===== src/rtl/mux_arb_pkg.sv =====
// Shared encodings for the 4-requester round-robin word arbiter.
package mux_arb_pkg;
  localparam int N_REQ = 4;

  typedef enum logic [1:0] {
    ST_IDLE = 2'd0,
    ST_LOAD = 2'd1,
    ST_SEND = 2'd2
  } state_e;
endpackage


===== src/rtl/mux_4x1_nbits.sv =====
// Plain 4:1 word mux; select index is {s1,s0}.
module mux_4x1_nbits #(
  parameter int bits = 16
) (
  input  logic [bits-1:0] x0,
  input  logic [bits-1:0] x1,
  input  logic [bits-1:0] x2,
  input  logic [bits-1:0] x3,
  input  logic            s0,
  input  logic            s1,
  output logic [bits-1:0] y
);
  always_comb begin
    unique case ({s1, s0})
      2'd0:    y = x0;
      2'd1:    y = x1;
      2'd2:    y = x2;
      default: y = x3;
    endcase
  end
endmodule


===== src/rtl/rr_pick_4.sv =====
// Combinational round-robin picker: first set request scanning upward from ptr.
module rr_pick_4
  import mux_arb_pkg::*;
(
  input  logic [N_REQ-1:0] req,
  input  logic [1:0]       ptr,
  output logic [1:0]       winner,
  output logic             any
);
  always_comb begin
    logic [1:0] idx;
    idx    = '0;
    winner = '0;
    // Scan from the farthest slot down so the nearest set request wins last.
    for (int k = N_REQ - 1; k >= 0; k--) begin
      idx = ptr + 2'(k);
      if (req[idx]) winner = idx;
    end
  end

  assign any = |req;
endmodule


===== src/rtl/mux4_rr_arbiter.sv =====
// Round-robin arbiter sharing one 4:1 word mux among four requesters, with a
// single-entry valid/ready output buffer and bounded bursts per grant.
module mux4_rr_arbiter
  import mux_arb_pkg::*;
#(
  parameter int bits  = 16,
  parameter int BURST = 4
) (
  input  logic             clk,
  input  logic             rst,
  input  logic [N_REQ-1:0] req,
  input  logic [bits-1:0]  x0,
  input  logic [bits-1:0]  x1,
  input  logic [bits-1:0]  x2,
  input  logic [bits-1:0]  x3,
  input  logic             out_ready,
  output logic [N_REQ-1:0] gnt,
  output logic             s0,
  output logic             s1,
  output logic [bits-1:0]  out_data,
  output logic             out_valid,
  output logic             busy
);
  localparam int            CW      = $clog2(BURST + 1);
  localparam logic [CW:0]   BURST_W = (CW + 1)'(BURST);

  state_e           state_q, state_d;
  logic [1:0]       ptr_q, ptr_d;
  logic [1:0]       win_q, win_d;
  logic [CW-1:0]    cnt_q, cnt_d;
  logic [CW:0]      cnt_inc;
  logic [N_REQ-1:0] gnt_q, gnt_d;
  logic [bits-1:0]  data_q, data_d;
  logic             valid_q, valid_d;
  logic [1:0]       pick;
  logic             pick_any;
  logic [bits-1:0]  mux_y;

  rr_pick_4 u_pick (
    .req    (req),
    .ptr    (ptr_q),
    .winner (pick),
    .any    (pick_any)
  );

  mux_4x1_nbits #(.bits(bits)) u_mux (
    .x0 (x0),
    .x1 (x1),
    .x2 (x2),
    .x3 (x3),
    .s0 (win_q[0]),
    .s1 (win_q[1]),
    .y  (mux_y)
  );

  assign cnt_inc = {1'b0, cnt_q} + (CW + 1)'(1);

  always_comb begin
    state_d = state_q;
    ptr_d   = ptr_q;
    win_d   = win_q;
    cnt_d   = cnt_q;
    gnt_d   = gnt_q;
    data_d  = data_q;
    valid_d = valid_q;
    unique case (state_q)
      ST_IDLE: begin
        if (pick_any) begin
          gnt_d   = N_REQ'(1) << pick;
          win_d   = pick;
          cnt_d   = '0;
          state_d = ST_LOAD;
        end
      end
      ST_LOAD: begin
        data_d  = mux_y;
        valid_d = 1'b1;
        state_d = ST_SEND;
      end
      ST_SEND: begin
        if (out_ready) begin
          cnt_d   = cnt_inc[CW-1:0];
          valid_d = 1'b0;
          // A dropped request still gets its captured word; only the next one is skipped.
          if (req[win_q] && (cnt_inc < BURST_W)) begin
            state_d = ST_LOAD;
          end else begin
            gnt_d   = '0;
            ptr_d   = win_q + 2'd1;
            state_d = ST_IDLE;
          end
        end
      end
      default: state_d = ST_IDLE;
    endcase
  end

  always_ff @(posedge clk or posedge rst) begin
    if (rst) begin
      state_q <= ST_IDLE;
      ptr_q   <= '0;
      win_q   <= '0;
      cnt_q   <= '0;
      gnt_q   <= '0;
      data_q  <= '0;
      valid_q <= 1'b0;
    end else begin
      state_q <= state_d;
      ptr_q   <= ptr_d;
      win_q   <= win_d;
      cnt_q   <= cnt_d;
      gnt_q   <= gnt_d;
      data_q  <= data_d;
      valid_q <= valid_d;
    end
  end

  assign gnt       = gnt_q;
  assign s0        = win_q[0];
  assign s1        = win_q[1];
  assign out_data  = data_q;
  assign out_valid = valid_q;
  assign busy      = (state_q != ST_IDLE);
endmodule


===== config.mk =====
export PLATFORM = asap7
export DESIGN_NAME = mux4_rr_arbiter
export DESIGN_NICKNAME = d
export VERILOG_FILES = /design/src/rtl/mux_arb_pkg.sv /design/src/rtl/mux_4x1_nbits.sv /design/src/rtl/rr_pick_4.sv /design/src/rtl/mux4_rr_arbiter.sv
export SDC_FILE = /design/constraint.sdc
export NUM_CORES = 1
export LEC_CHECK = 0
export ABC_AREA = 1
export BUFFER_PORTS_ARGS = -buffer_cell BUFx2_ASAP7_75t_R
export CAP_MARGIN = 20
export CORE_MARGIN = 1
export CORE_UTILIZATION = 35
export CORNER = BC
export CTS_CLUSTER_SIZE = 10
export DETAILED_ROUTE_END_ITERATION = 10
export GPL_ROUTABILITY_DRIVEN = 0
export HOLD_SLACK_MARGIN = 5.0
export PLACE_DENSITY_LB_ADDON = 0.25
export SKIP_LAST_GASP = 1
export SLEW_MARGIN = 20
export SYNTH_ARGS = -nofsm -noshare
export SYNTH_HDL_FRONTEND = slang
export SYNTH_SLANG_ARGS = --single-unit

===== constraint.sdc =====
# times in ps, capacitances in fF
create_clock -name clk -period 180 [get_ports clk]
set_clock_uncertainty 10 [all_clocks]
set_input_delay 36 -clock clk [delete_from_list [all_inputs] [get_ports clk]]
set_output_delay 36 -clock clk [all_outputs]
set_load 1 [all_outputs]

==> impl_metrics.env, run 1 <==
export IMPL_ys_top_cells_by_area="DFFASRHQNx1 35%, AO21x1 11%, OAI21x1 5.8%"
export IMPL_areaGrowthSynthToFinish_pct=44.12
export IMPL_cts_buffer_depth=2
export IMPL_worstMarginPinSlew_ps=76.95
export IMPL_wl_per_cell_um=1.625
export IMPL_cts_tree="done"
export IMPL_critPathKind="reg -> reg"
export IMPL_clk_latency_ps=37
export IMPL_root_buffer="BUFx2"
export IMPL_cp_endpoint="gnt[1]"
export IMPL_critical_path_required_ps=193
export IMPL_p_per_area_nw_per_um2=47000
export IMPL_drt_iter0_drc=35
export IMPL_die_y_um=11.63
export IMPL_syn_area_per_cell_sq_um=0.1288
export IMPL_slew_violations=0
export IMPL_die_w_um=11.63
export IMPL_r2r_slack_ps=-14
export IMPL_nets=484
export IMPL_rr_endpoint="gnt[1]"
export IMPL_synth_area_sq_um=32.46
export IMPL_dpl_hpwl_um=615
export IMPL_violations="negative setup slack"
export IMPL_worstPathArrival_ps=206
export IMPL_wl_um=785
export IMPL_yosysTopAreaCell="DFFASRHQNx1"
export IMPL_max_freq_ghz=5.164
export IMPL_h_tree_depth=2
export IMPL_relSlewSlack_pct=75.95
export IMPL_coreArea_sq_um=90.32
export IMPL_ys_warn_count=1
export IMPL_drc=0
export IMPL_design_area_sq_um=46.77
export IMPL_hold_violations=0
export IMPL_n_antenna_cell=0
export IMPL_cts_sinks=30
export IMPL_dpl_cell_area_sq_um=44.63
export IMPL_firstDrtPassIters=2
export IMPL_fin_util_pct=51.78
export IMPL_initial_utilization_pct=35.93
export IMPL_postSynthCellCount=252
export IMPL_viasPerCell=5.839
export IMPL_worst_r2r_cell_count=10
export IMPL_ant_nets=0
export IMPL_dieArea_sq_um=135.2
export IMPL_cp_startpoint="ptr_q[0]"
export IMPL_hold_path_class="in -> async"
export IMPL_cts_buffers=5
export IMPL_synth_seq_cells=30
export IMPL_layout_setup_ws_ps=-13.66
export IMPL_ios=95
export IMPL_crit_fanout=6
export IMPL_grt_ovfl_total=0
export IMPL_min_period_ps=193.7
export IMPL_final_common_cell="BUFx2"
export IMPL_fill_cells=543
export IMPL_worst_setup_path_end_kind="flip-flop"
export IMPL_rsz0062_at_grt="true"
export IMPL_status="finished, violations left"
export IMPL_synth_cell_types=31
export IMPL_maxCapViolCount=0
export IMPL_seq_area_frac_synth_pct=35.04
export IMPL_layout_common_cells="100 x BUFx2, 41 x AO21x1, 33 x INVx1"
export IMPL_vdd_ir_drop_max_uv=10130
export IMPL_grt_pass1_vias=2847
export IMPL_grt_max_degree=31
export IMPL_dr_total_vias=2820
export IMPL_grt_usage_pct=7.068
export IMPL_whs_ps=7.847
export IMPL_drive_gt1_share_pct=47.46
export IMPL_r2r_start="ptr_q[0]"
export IMPL_rows=35
export IMPL_setup_violations=8
export IMPL_yosysTopAreaCellShare_pct=35.04
export IMPL_startpoint_type="flip-flop"
export IMPL_grt_first_pass_wirelength_mm=1.250
export IMPL_port_buffer_count=94
export IMPL_layout_worst_path_cycle_share_pct=107.6
export IMPL_clk_pin_slew_ps=21
export IMPL_power_leakage_nw=25.13
worst min path at each step:
stage,from,to,slack (ps)
2_1_floorplan,out_ready,state_q[1],21
3_3_place_gp,out_ready,state_q[1],36
3_5_place_dp,out_ready,state_q[1],36
4_1_cts,out_ready,state_q[1],5
5_1_grt,rst,out_data[13],8
6_report,rst,cnt_q[0],8
critical path, cell delays in order (launching register included):
cell	delay [ps]
DFFASRHQNx1	45
BUFx6f	18
BUFx6f	14
NAND2x2	7
AOI21x1	15
INVx1	10
NAND2x1	9
NAND2x1	10
AOI21x1	14
OAI21x1	12
OAI21x1	11
report_power, final:
group          total [mW]  switching [mW]  internal [mW]
Sequential          0.470          0.0528          0.417
Combinational        1.58           0.798          0.779
Clock               0.152          0.0870         0.0652
Total                2.20           0.938           1.26
registers in the layout (all words and copies together), names as in the netlist:
| signal | cells |
|---|---|
| win_q | 2 |
| ptr_q | 2 |
| state_q | 2 |
| out_data | 16 |
| cnt_q | 3 |
| out_valid | 1 |
| gnt | 4 |
per-stage QoR:
step / power (mW) / setup TNS [ps] / setup WS [ps] / std cells
6_report: 2.198 / -62.60 / -13.66 / 483
5_1_grt: 2.291 / -118.4 / -20.02 / 483
4_1_cts: 2.174 / -61.44 / -13.39 / 478
3_5_place_dp: 1.975 / -54.93 / -10.81 / 467
3_3_place_gp: 1.967 / -34.53 / -7.833 / 467
2_1_floorplan: 1.606 / -75.25 / -15.02 / 281
repair_timing:
item	4_1_cts	5_1_grt
gates resized for setup	11	10
hold buffers	1	1
endpoints found under the hold margin	2	1
endpoints found under the setup margin	20	23
cloned	0	1
pin swaps	11	15
setup buffers	3	3
cell type report:
class                      count  area (sq um)  area share (%)
clock buffer                   6        0.5395           1.153
clock inverter                 1       0.07290          0.1559
inverter                      40         1.939           4.146
multi-input combinational    171         18.31           39.15
sequential                    30         11.37           24.31
tap                           70         2.041           4.364
tie                           30         1.312           2.805
timing repair buffer         135         11.18           23.91
cells in the mapped netlist:
| master | instances |
|---|---|
| OAI21x1 | 16 |
| OA21x2 | 9 |
| OA22x2 | 10 |
| AOI21x1 | 11 |
| NAND2x1 | 20 |
| BUFx4f | 1 |
| INVx3 | 1 |
| OR2x2 | 2 |
| AO21x1 | 41 |
| AND3x1 | 8 |
| AND2x4 | 1 |
| NAND2x2 | 2 |
| TIEHIx1 | 1 |
| BUFx6f | 3 |
| BUFx12f | 1 |
| XNOR2x1 | 1 |
| AOI22x1 | 2 |
| INVx1 | 34 |
| BUFx3 | 1 |
| XOR2x1 | 1 |
| NOR2x1 | 16 |
| AO22x1 | 7 |
| INVx2 | 4 |
| BUFx2 | 4 |
| NAND3x1 | 1 |
| INVx4 | 1 |
| AO221x1 | 2 |
| NOR2x2 | 8 |
| AND2x2 | 12 |
| DFFASRHQNx1 | 30 |
| NOR3x1 | 1 |
kinds of logic after synthesis:
| logic type | Yosys count | share of synthesized area, % |
|---|---|---|
| buffers and inverters | 50 | 9.479 |
| AOI/OAI and AO/OA | 98 | 32.70 |
| other | 1 | 0.1348 |
| and+or+nand+nor | 71 | 21.56 |
| xor gates and xnor gates | 2 | 1.078 |
| DFF | 30 | 35.04 |
layer usage:
metal / up-vias / global-route usage (%) / routed length (um)
M7: - / 0 / 0
M6: 0 / 0 / 0
M5: 0 / 3.214 / 56
M4: 60 / 2.365 / 75
M3: 173 / 13.98 / 359
M2: 1465 / 15.11 / 294
M1: 1122 / - / -
No activity file was read; power rests on OpenSTA's default activity.
==> run 2, diff against run 1 <==
CTS_BUF_LIST = BUFx4_ASAP7_75t_R   (was default)
==> impl_metrics.env, run 2 (synthesis gave the netlist of run 1 again) <==
export IMPL_grt_max_degree=31
export IMPL_n_antenna_cell=0
export IMPL_status="finished, violations left"
export IMPL_grt_pass1_vias=2863
export IMPL_worstMarginPinSlew_ps=74.74
export IMPL_p_per_area_nw_per_um2=47290
export IMPL_dieArea_sq_um=135.2
export IMPL_cts_sinks=30
export IMPL_dp_slack_ps=-10.81
export IMPL_ios=95
export IMPL_hold_violations=0
export IMPL_final_common_cell="BUFx2"
export IMPL_layout_worst_path_cycle_share_pct=106.7
export IMPL_die_w_um=11.63
export IMPL_max_freq_ghz=5.207
export IMPL_ant_nets=0
export IMPL_fill_cells=538
export IMPL_clk_pin_slew_ps=15
export IMPL_design_area_sq_um=46.66
export IMPL_whs_ps=7.038
export IMPL_drc=0
export IMPL_grt_usage_pct=7.063
export IMPL_cts_buffer_depth=2
export IMPL_crit_fanout=6
export IMPL_setup_violations=8
export IMPL_grt_first_pass_wirelength_mm=1.252
export IMPL_slew_violations=0
export IMPL_worstPathArrival_ps=208
export IMPL_rows=35
export IMPL_drt_iter0_drc=36
export IMPL_grt_ovfl_total=0
export IMPL_dp_cells=467
export IMPL_relSlewSlack_pct=76.64
export IMPL_dr_total_vias=2812
export IMPL_h_tree_depth=2
export IMPL_drive_gt1_share_pct=47.46
export IMPL_dpl_cell_area_sq_um=44.63
export IMPL_areaGrowthSynthToFinish_pct=43.76
export IMPL_wl_um=782
export IMPL_wl_per_cell_um=1.619
export IMPL_dpl_hpwl_um=615
export IMPL_min_period_ps=192.0
export IMPL_power_leakage_nw=24.98
export IMPL_nets=484
export IMPL_firstDrtPassIters=2
export IMPL_critical_path_required_ps=196
export IMPL_cts_tree="done"
export IMPL_worst_setup_path_end_kind="flip-flop"
export IMPL_viasPerCell=5.822
export IMPL_hold_path_class="in -> async"
export IMPL_critPathKind="reg -> reg"
export IMPL_initial_utilization_pct=35.93
export IMPL_violations="negative setup slack"
export IMPL_port_buffer_count=94
export IMPL_layout_setup_ws_ps=-12.05
export IMPL_root_buffer="BUFx4"
export IMPL_maxCapViolCount=0
export IMPL_vdd_ir_drop_max_uv=10340
export IMPL_largest_register_ffs=16
export IMPL_die_y_um=11.63
export IMPL_startpoint_type="flip-flop"
export IMPL_layout_common_cells="95 x BUFx2, 41 x AO21x1, 33 x INVx1"
export IMPL_coreArea_sq_um=90.32
export IMPL_clk_latency_ps=40
export IMPL_cts_buffers=5
export IMPL_rsz0062_at_grt="true"
export IMPL_final_cells=483
-- run 2: final cells by class --
type	instances	area (sq um)	share of cell area, %
Clock buffer	5	0.5103	1.094
Clock inverter	2	0.1312	0.2813
Inverter	40	1.939	4.156
Multi-Input combinational cell	171	18.14	38.87
Sequential cell	30	11.37	24.38
Tap cell	70	2.041	4.375
Tie cell	30	1.312	2.813
Timing Repair Buffer	135	11.21	24.03
-- run 2: path summary, 6_finish.rpt --
kind | startpoint | end | slack, ps | cells after the start
max | ptr_q[0] | gnt[1] | -12 | 10
min | rst | out_data[13] | 7 | 3
max reg2reg | ptr_q[0] | gnt[1] | -12 | 10
min reg2reg | out_valid | out_valid | 38 | 2
max in group asynchronous | rst | win_q[0] | 132 | 3
min in group clk | x2[6] | out_data[6] | 12 | 3
-- run 2: what timing repair did --
item	CTS	global route
endpoints found under the setup margin	20	23
gates cloned	0	1
resized for setup	11	8
pin swaps	11	10
hold buffers	2	0
setup buffers	3	3
hold endpoints to repair	2	0
-- run 2: per-layer routing --
layer / global-route usage, % / up-vias / wire (um)
M2: 15.06 / 1469 / 296
M7: 0 / - / 0
M4: 2.276 / 58 / 73
M6: 0 / 0 / 0
M1: - / 1122 / -
M3: 14.07 / 163 / 355
M5: 3.214 / 0 / 56
-- run 2: stage by stage --
step	TNS, ps	power (mW)	util (%)
floorplan	-75.25	1.606	-
global placement	-34.53	1.967	49.41
detailed placement	-54.93	1.975	49.41
CTS	-53.53	2.183	51.06
global route	-103.6	2.298	51.65
finish	-55.37	2.206	51.65
-- run 2: where the power goes --
group	internal (mW)	switching [mW]
Clock	0.0711	0.0889
Sequential	0.418	0.0527
Combinational	0.779	0.796
Total	1.27	0.938
-- run 2: worst max-delay path: stages (launching register included) --
cell	delay, ps
DFFASRHQNx1	44
BUFx6f	18
BUFx6f	14
NAND2x2	7
AOI21x1	15
INVx1	10
NAND2x1	9
NAND2x1	10
AOI21x1	14
OAI21x1	12
OAI21x1	11
==> run 3, diff against run 2 <==
ABC_CLOCK_PERIOD_IN_PS = 180   (was default)
SYNTH_HIERARCHICAL = 1   (was default)
SYNTH_MINIMUM_KEEP_SIZE = 0   (was default)
==> impl_metrics.env, run 3 <==
export IMPL_async_flop_share_pct=100.0
export IMPL_synth_area_sq_um=44.48
export IMPL_ios=95
export IMPL_grt_ovfl_total=0
export IMPL_grt_usage_pct=6.159
export IMPL_crit_buf_inv=2
export IMPL_synth_most_common_cell="INVx1"
export IMPL_root_buffer="BUFx4"
export IMPL_coreArea_sq_um=124.3
export IMPL_cts_sinks=30
export IMPL_fin_util_pct=47.74
export IMPL_areaGrowthSynthToFinish_pct=33.43
export IMPL_layout_setup_ws_ps=-46.46
export IMPL_dr_total_vias=3164
export IMPL_dp_cells=598
export IMPL_cts_buffers=5
export IMPL_wl_per_cell_um=1.383
export IMPL_synth_cell_types=31
export IMPL_nets=606
export IMPL_synthFlopType="DFFASRHQNx1"
export IMPL_syn_area_per_cell_sq_um=0.1189
export IMPL_dieArea_sq_um=176.2
export IMPL_die_y_um=13.27
export IMPL_switching_share_pct=47.41
export IMPL_p_seq_share_pct=18.8
export IMPL_drt_iter0_drc=62
export IMPL_cts_tree="done"
export IMPL_drive_gt1_share_pct=44.03
export IMPL_crit_fanout=5
export IMPL_layout_worst_path_cycle_share_pct=125.8
export IMPL_ys_warn_count=34
export IMPL_max_stage_delay_ps=50
export IMPL_dp_slack_ps=-49.37
export IMPL_p_switching_mw=1.284
export IMPL_dpl_hpwl_um=711.5
export IMPL_largest_register_ffs=16
export IMPL_worst_setup_path_end_kind="flip-flop"
export IMPL_critical_path_required_ps=197
export IMPL_rows=41
export IMPL_die_w_um=13.27
export IMPL_critPathKind="reg -> reg"
export IMPL_setup_violations=17
export IMPL_startpoint_type="flip-flop"
export IMPL_dpl_cell_area_sq_um=56.56
export IMPL_viasPerCell=5.120
export IMPL_synth_top_cells_by_count="84 x INVx1, 63 x NOR2x1, 42 x NOR2x2"
export IMPL_p_comb_share_pct=74.4
export IMPL_firstDrtPassIters=2
export IMPL_setup_tns_ps=-242.2
export IMPL_wl_um=855
export IMPL_final_cells=618
export IMPL_worstPathArrival_ps=244
export IMPL_crit_path_frequent_cell="OAI21x1"
export IMPL_ant_nets=0
export IMPL_seq_area_frac_synth_pct=25.57
export IMPL_design_area_sq_um=59.36
export IMPL_status="finished, violations left"
export IMPL_port_buffer_count=94
export IMPL_violations="negative setup slack"
export IMPL_path_cells="INVx3 > XNOR2x2 > OAI21x1 > NAND2x1 > OAI21x1 > NAND2x1 > OAI21x1 > INVx1 > AND3x1 > NOR2x1 > NOR2x1"
export IMPL_synth_seq_cells=30
export IMPL_h_tree_depth=2
export IMPL_hold_path_class="in -> async"
export IMPL_cts_buffer_depth=2
export IMPL_clk_pin_slew_ps=15
export IMPL_grt_max_degree=31
export IMPL_ys_top_cells_by_area="DFFASRHQNx1 26%, NOR2x2 14%, NOR2x1 12%"
export IMPL_grt_pass1_vias=3225
export IMPL_min_period_ps=226.5
export IMPL_yosysTopAreaCell="DFFASRHQNx1"
export IMPL_maxCapViolCount=0
export IMPL_layout_common_cells="92 x BUFx2, 84 x INVx1, 57 x NOR2x1"
export IMPL_relSlewSlack_pct=76.77
export IMPL_path_delay_family="simple AND/OR/NAND/NOR gates"
export IMPL_postSynthCellCount=374
export IMPL_m4_length_um=84
export IMPL_clk_latency_ps=41
export IMPL_rsz0062_at_grt="true"
export IMPL_clockPowerShare_pct=6.8
export IMPL_vdd_ir_drop_max_uv=19140
export IMPL_initial_utilization_pct=35.78
export IMPL_cp_slowest_cell="DFFASRHQNx1"
export IMPL_max_freq_ghz=4.416
export IMPL_grt_first_pass_wirelength_mm=1.430
export IMPL_hold_violations=0
export IMPL_p_per_area_nw_per_um2=45610
export IMPL_power_leakage_nw=33.51
export IMPL_final_common_cell="BUFx2"
export IMPL_slew_violations=0
export IMPL_m2Wirelength_um=360
export IMPL_yosysTopAreaCellShare_pct=25.57
export IMPL_drc=0
export IMPL_worstMarginPinSlew_ps=74.33
export IMPL_n_antenna_cell=0
export IMPL_p_int_mw=1.424
export IMPL_wl_m3_um=374
run 3: cell count changes after synthesis, sizes merged, moves of 7 or more:
cell | before | now
AO22 | 7 | 0
NOR2 | 24 | 105
AO21 | 41 | 20
OA22 | 10 | 0
NAND2 | 22 | 32
NOR3 | 1 | 16
INV | 40 | 93
AND3 | 8 | 23
AND2 | 13 | 4
run 3: layer usage:
layer	track usage (%)	part of all wire (%)	vias up
M1	-	-	1394
M2	13.54	42	1598
M3	11.29	44	133
M4	3.603	9.8	39
M5	1.994	4.1	0
M6	0	0	0
M7	0	0	-
run 3: timing repair:
action                     CTS  global route
hold buffers                 0             1
gates resized for setup      9            14
hold endpoints to repair     0             1
pin swaps                    9            11
setup buffers                5             2
cloned                       4             0
setup endpoints to repair   14            28
run 3: cell families (layout without fill, tap and decap cells):
| group | count (synthesis) | after routing | synth area share, % |
|---|---|---|---|
| AND/OR/NAND/NOR | 184 | 184 | 47.56 |
| AO/OA/AOI/OAI | 48 | 48 | 11.18 |
| other | 1 | 30 | 0.09833 |
| XOR/XNOR | 3 | 3 | 1.114 |
| buffers and inverters | 108 | 241 | 14.49 |
| flip-flops | 30 | 30 | 25.57 |
run 3: final cells by class:
| type | count | area [sq um] |
|---|---|---|
| Clock buffer | 7 | 0.7144 |
| Fill cell | 684 | 64.98 |
| Clock inverter | 1 | 0.07290 |
| Tie cell | 30 | 1.312 |
| Sequential cell | 30 | 11.37 |
| Inverter | 93 | 4.520 |
| Multi-Input combinational cell | 235 | 27.15 |
| Timing Repair inverter | 2 | 0.1021 |
| Tap cell | 82 | 2.391 |
| Timing Repair Buffer | 138 | 11.72 |
run 3: power by group through the flow:
stage | clock network [mW] | logic (mW) | registers, mW
after floorplan | 0 | 1.57 | 0.510
after global placement | 0 | 1.90 | 0.511
after detailed placement | 0 | 1.91 | 0.512
after CTS | 0.190 | 1.99 | 0.511
after global routing | 0.198 | 2.11 | 0.518
final | 0.183 | 2.01 | 0.510
run 3: final timing paths:
check | startpoint | endpoint | slack, ps | depth (start not counted)
max in group asynchronous | rst | out_data[3] | 132 | 3
max reg2reg | ptr_q[0] | gnt[0] | -46 | 11
min | rst | gnt[0] | 6 | 3
max | ptr_q[0] | gnt[0] | -46 | 11
min in group clk | out_ready | state_q[1] | 18 | 4
min reg2reg | out_valid | out_valid | 38 | 2
run 3: per-stage QoR:
stage                     power [mW]  hold WS [ps]
after global routing           2.830         7.175
final                          2.707         5.933
after detailed placement       2.425         37.83
after global placement         2.416         37.87
after CTS                      2.692         5.337
after floorplan                2.084         34.23
run 3: tightest hold or removal path: stages:
cell   delay [ps]
BUFx2          10
INVx1           5
BUFx3          30
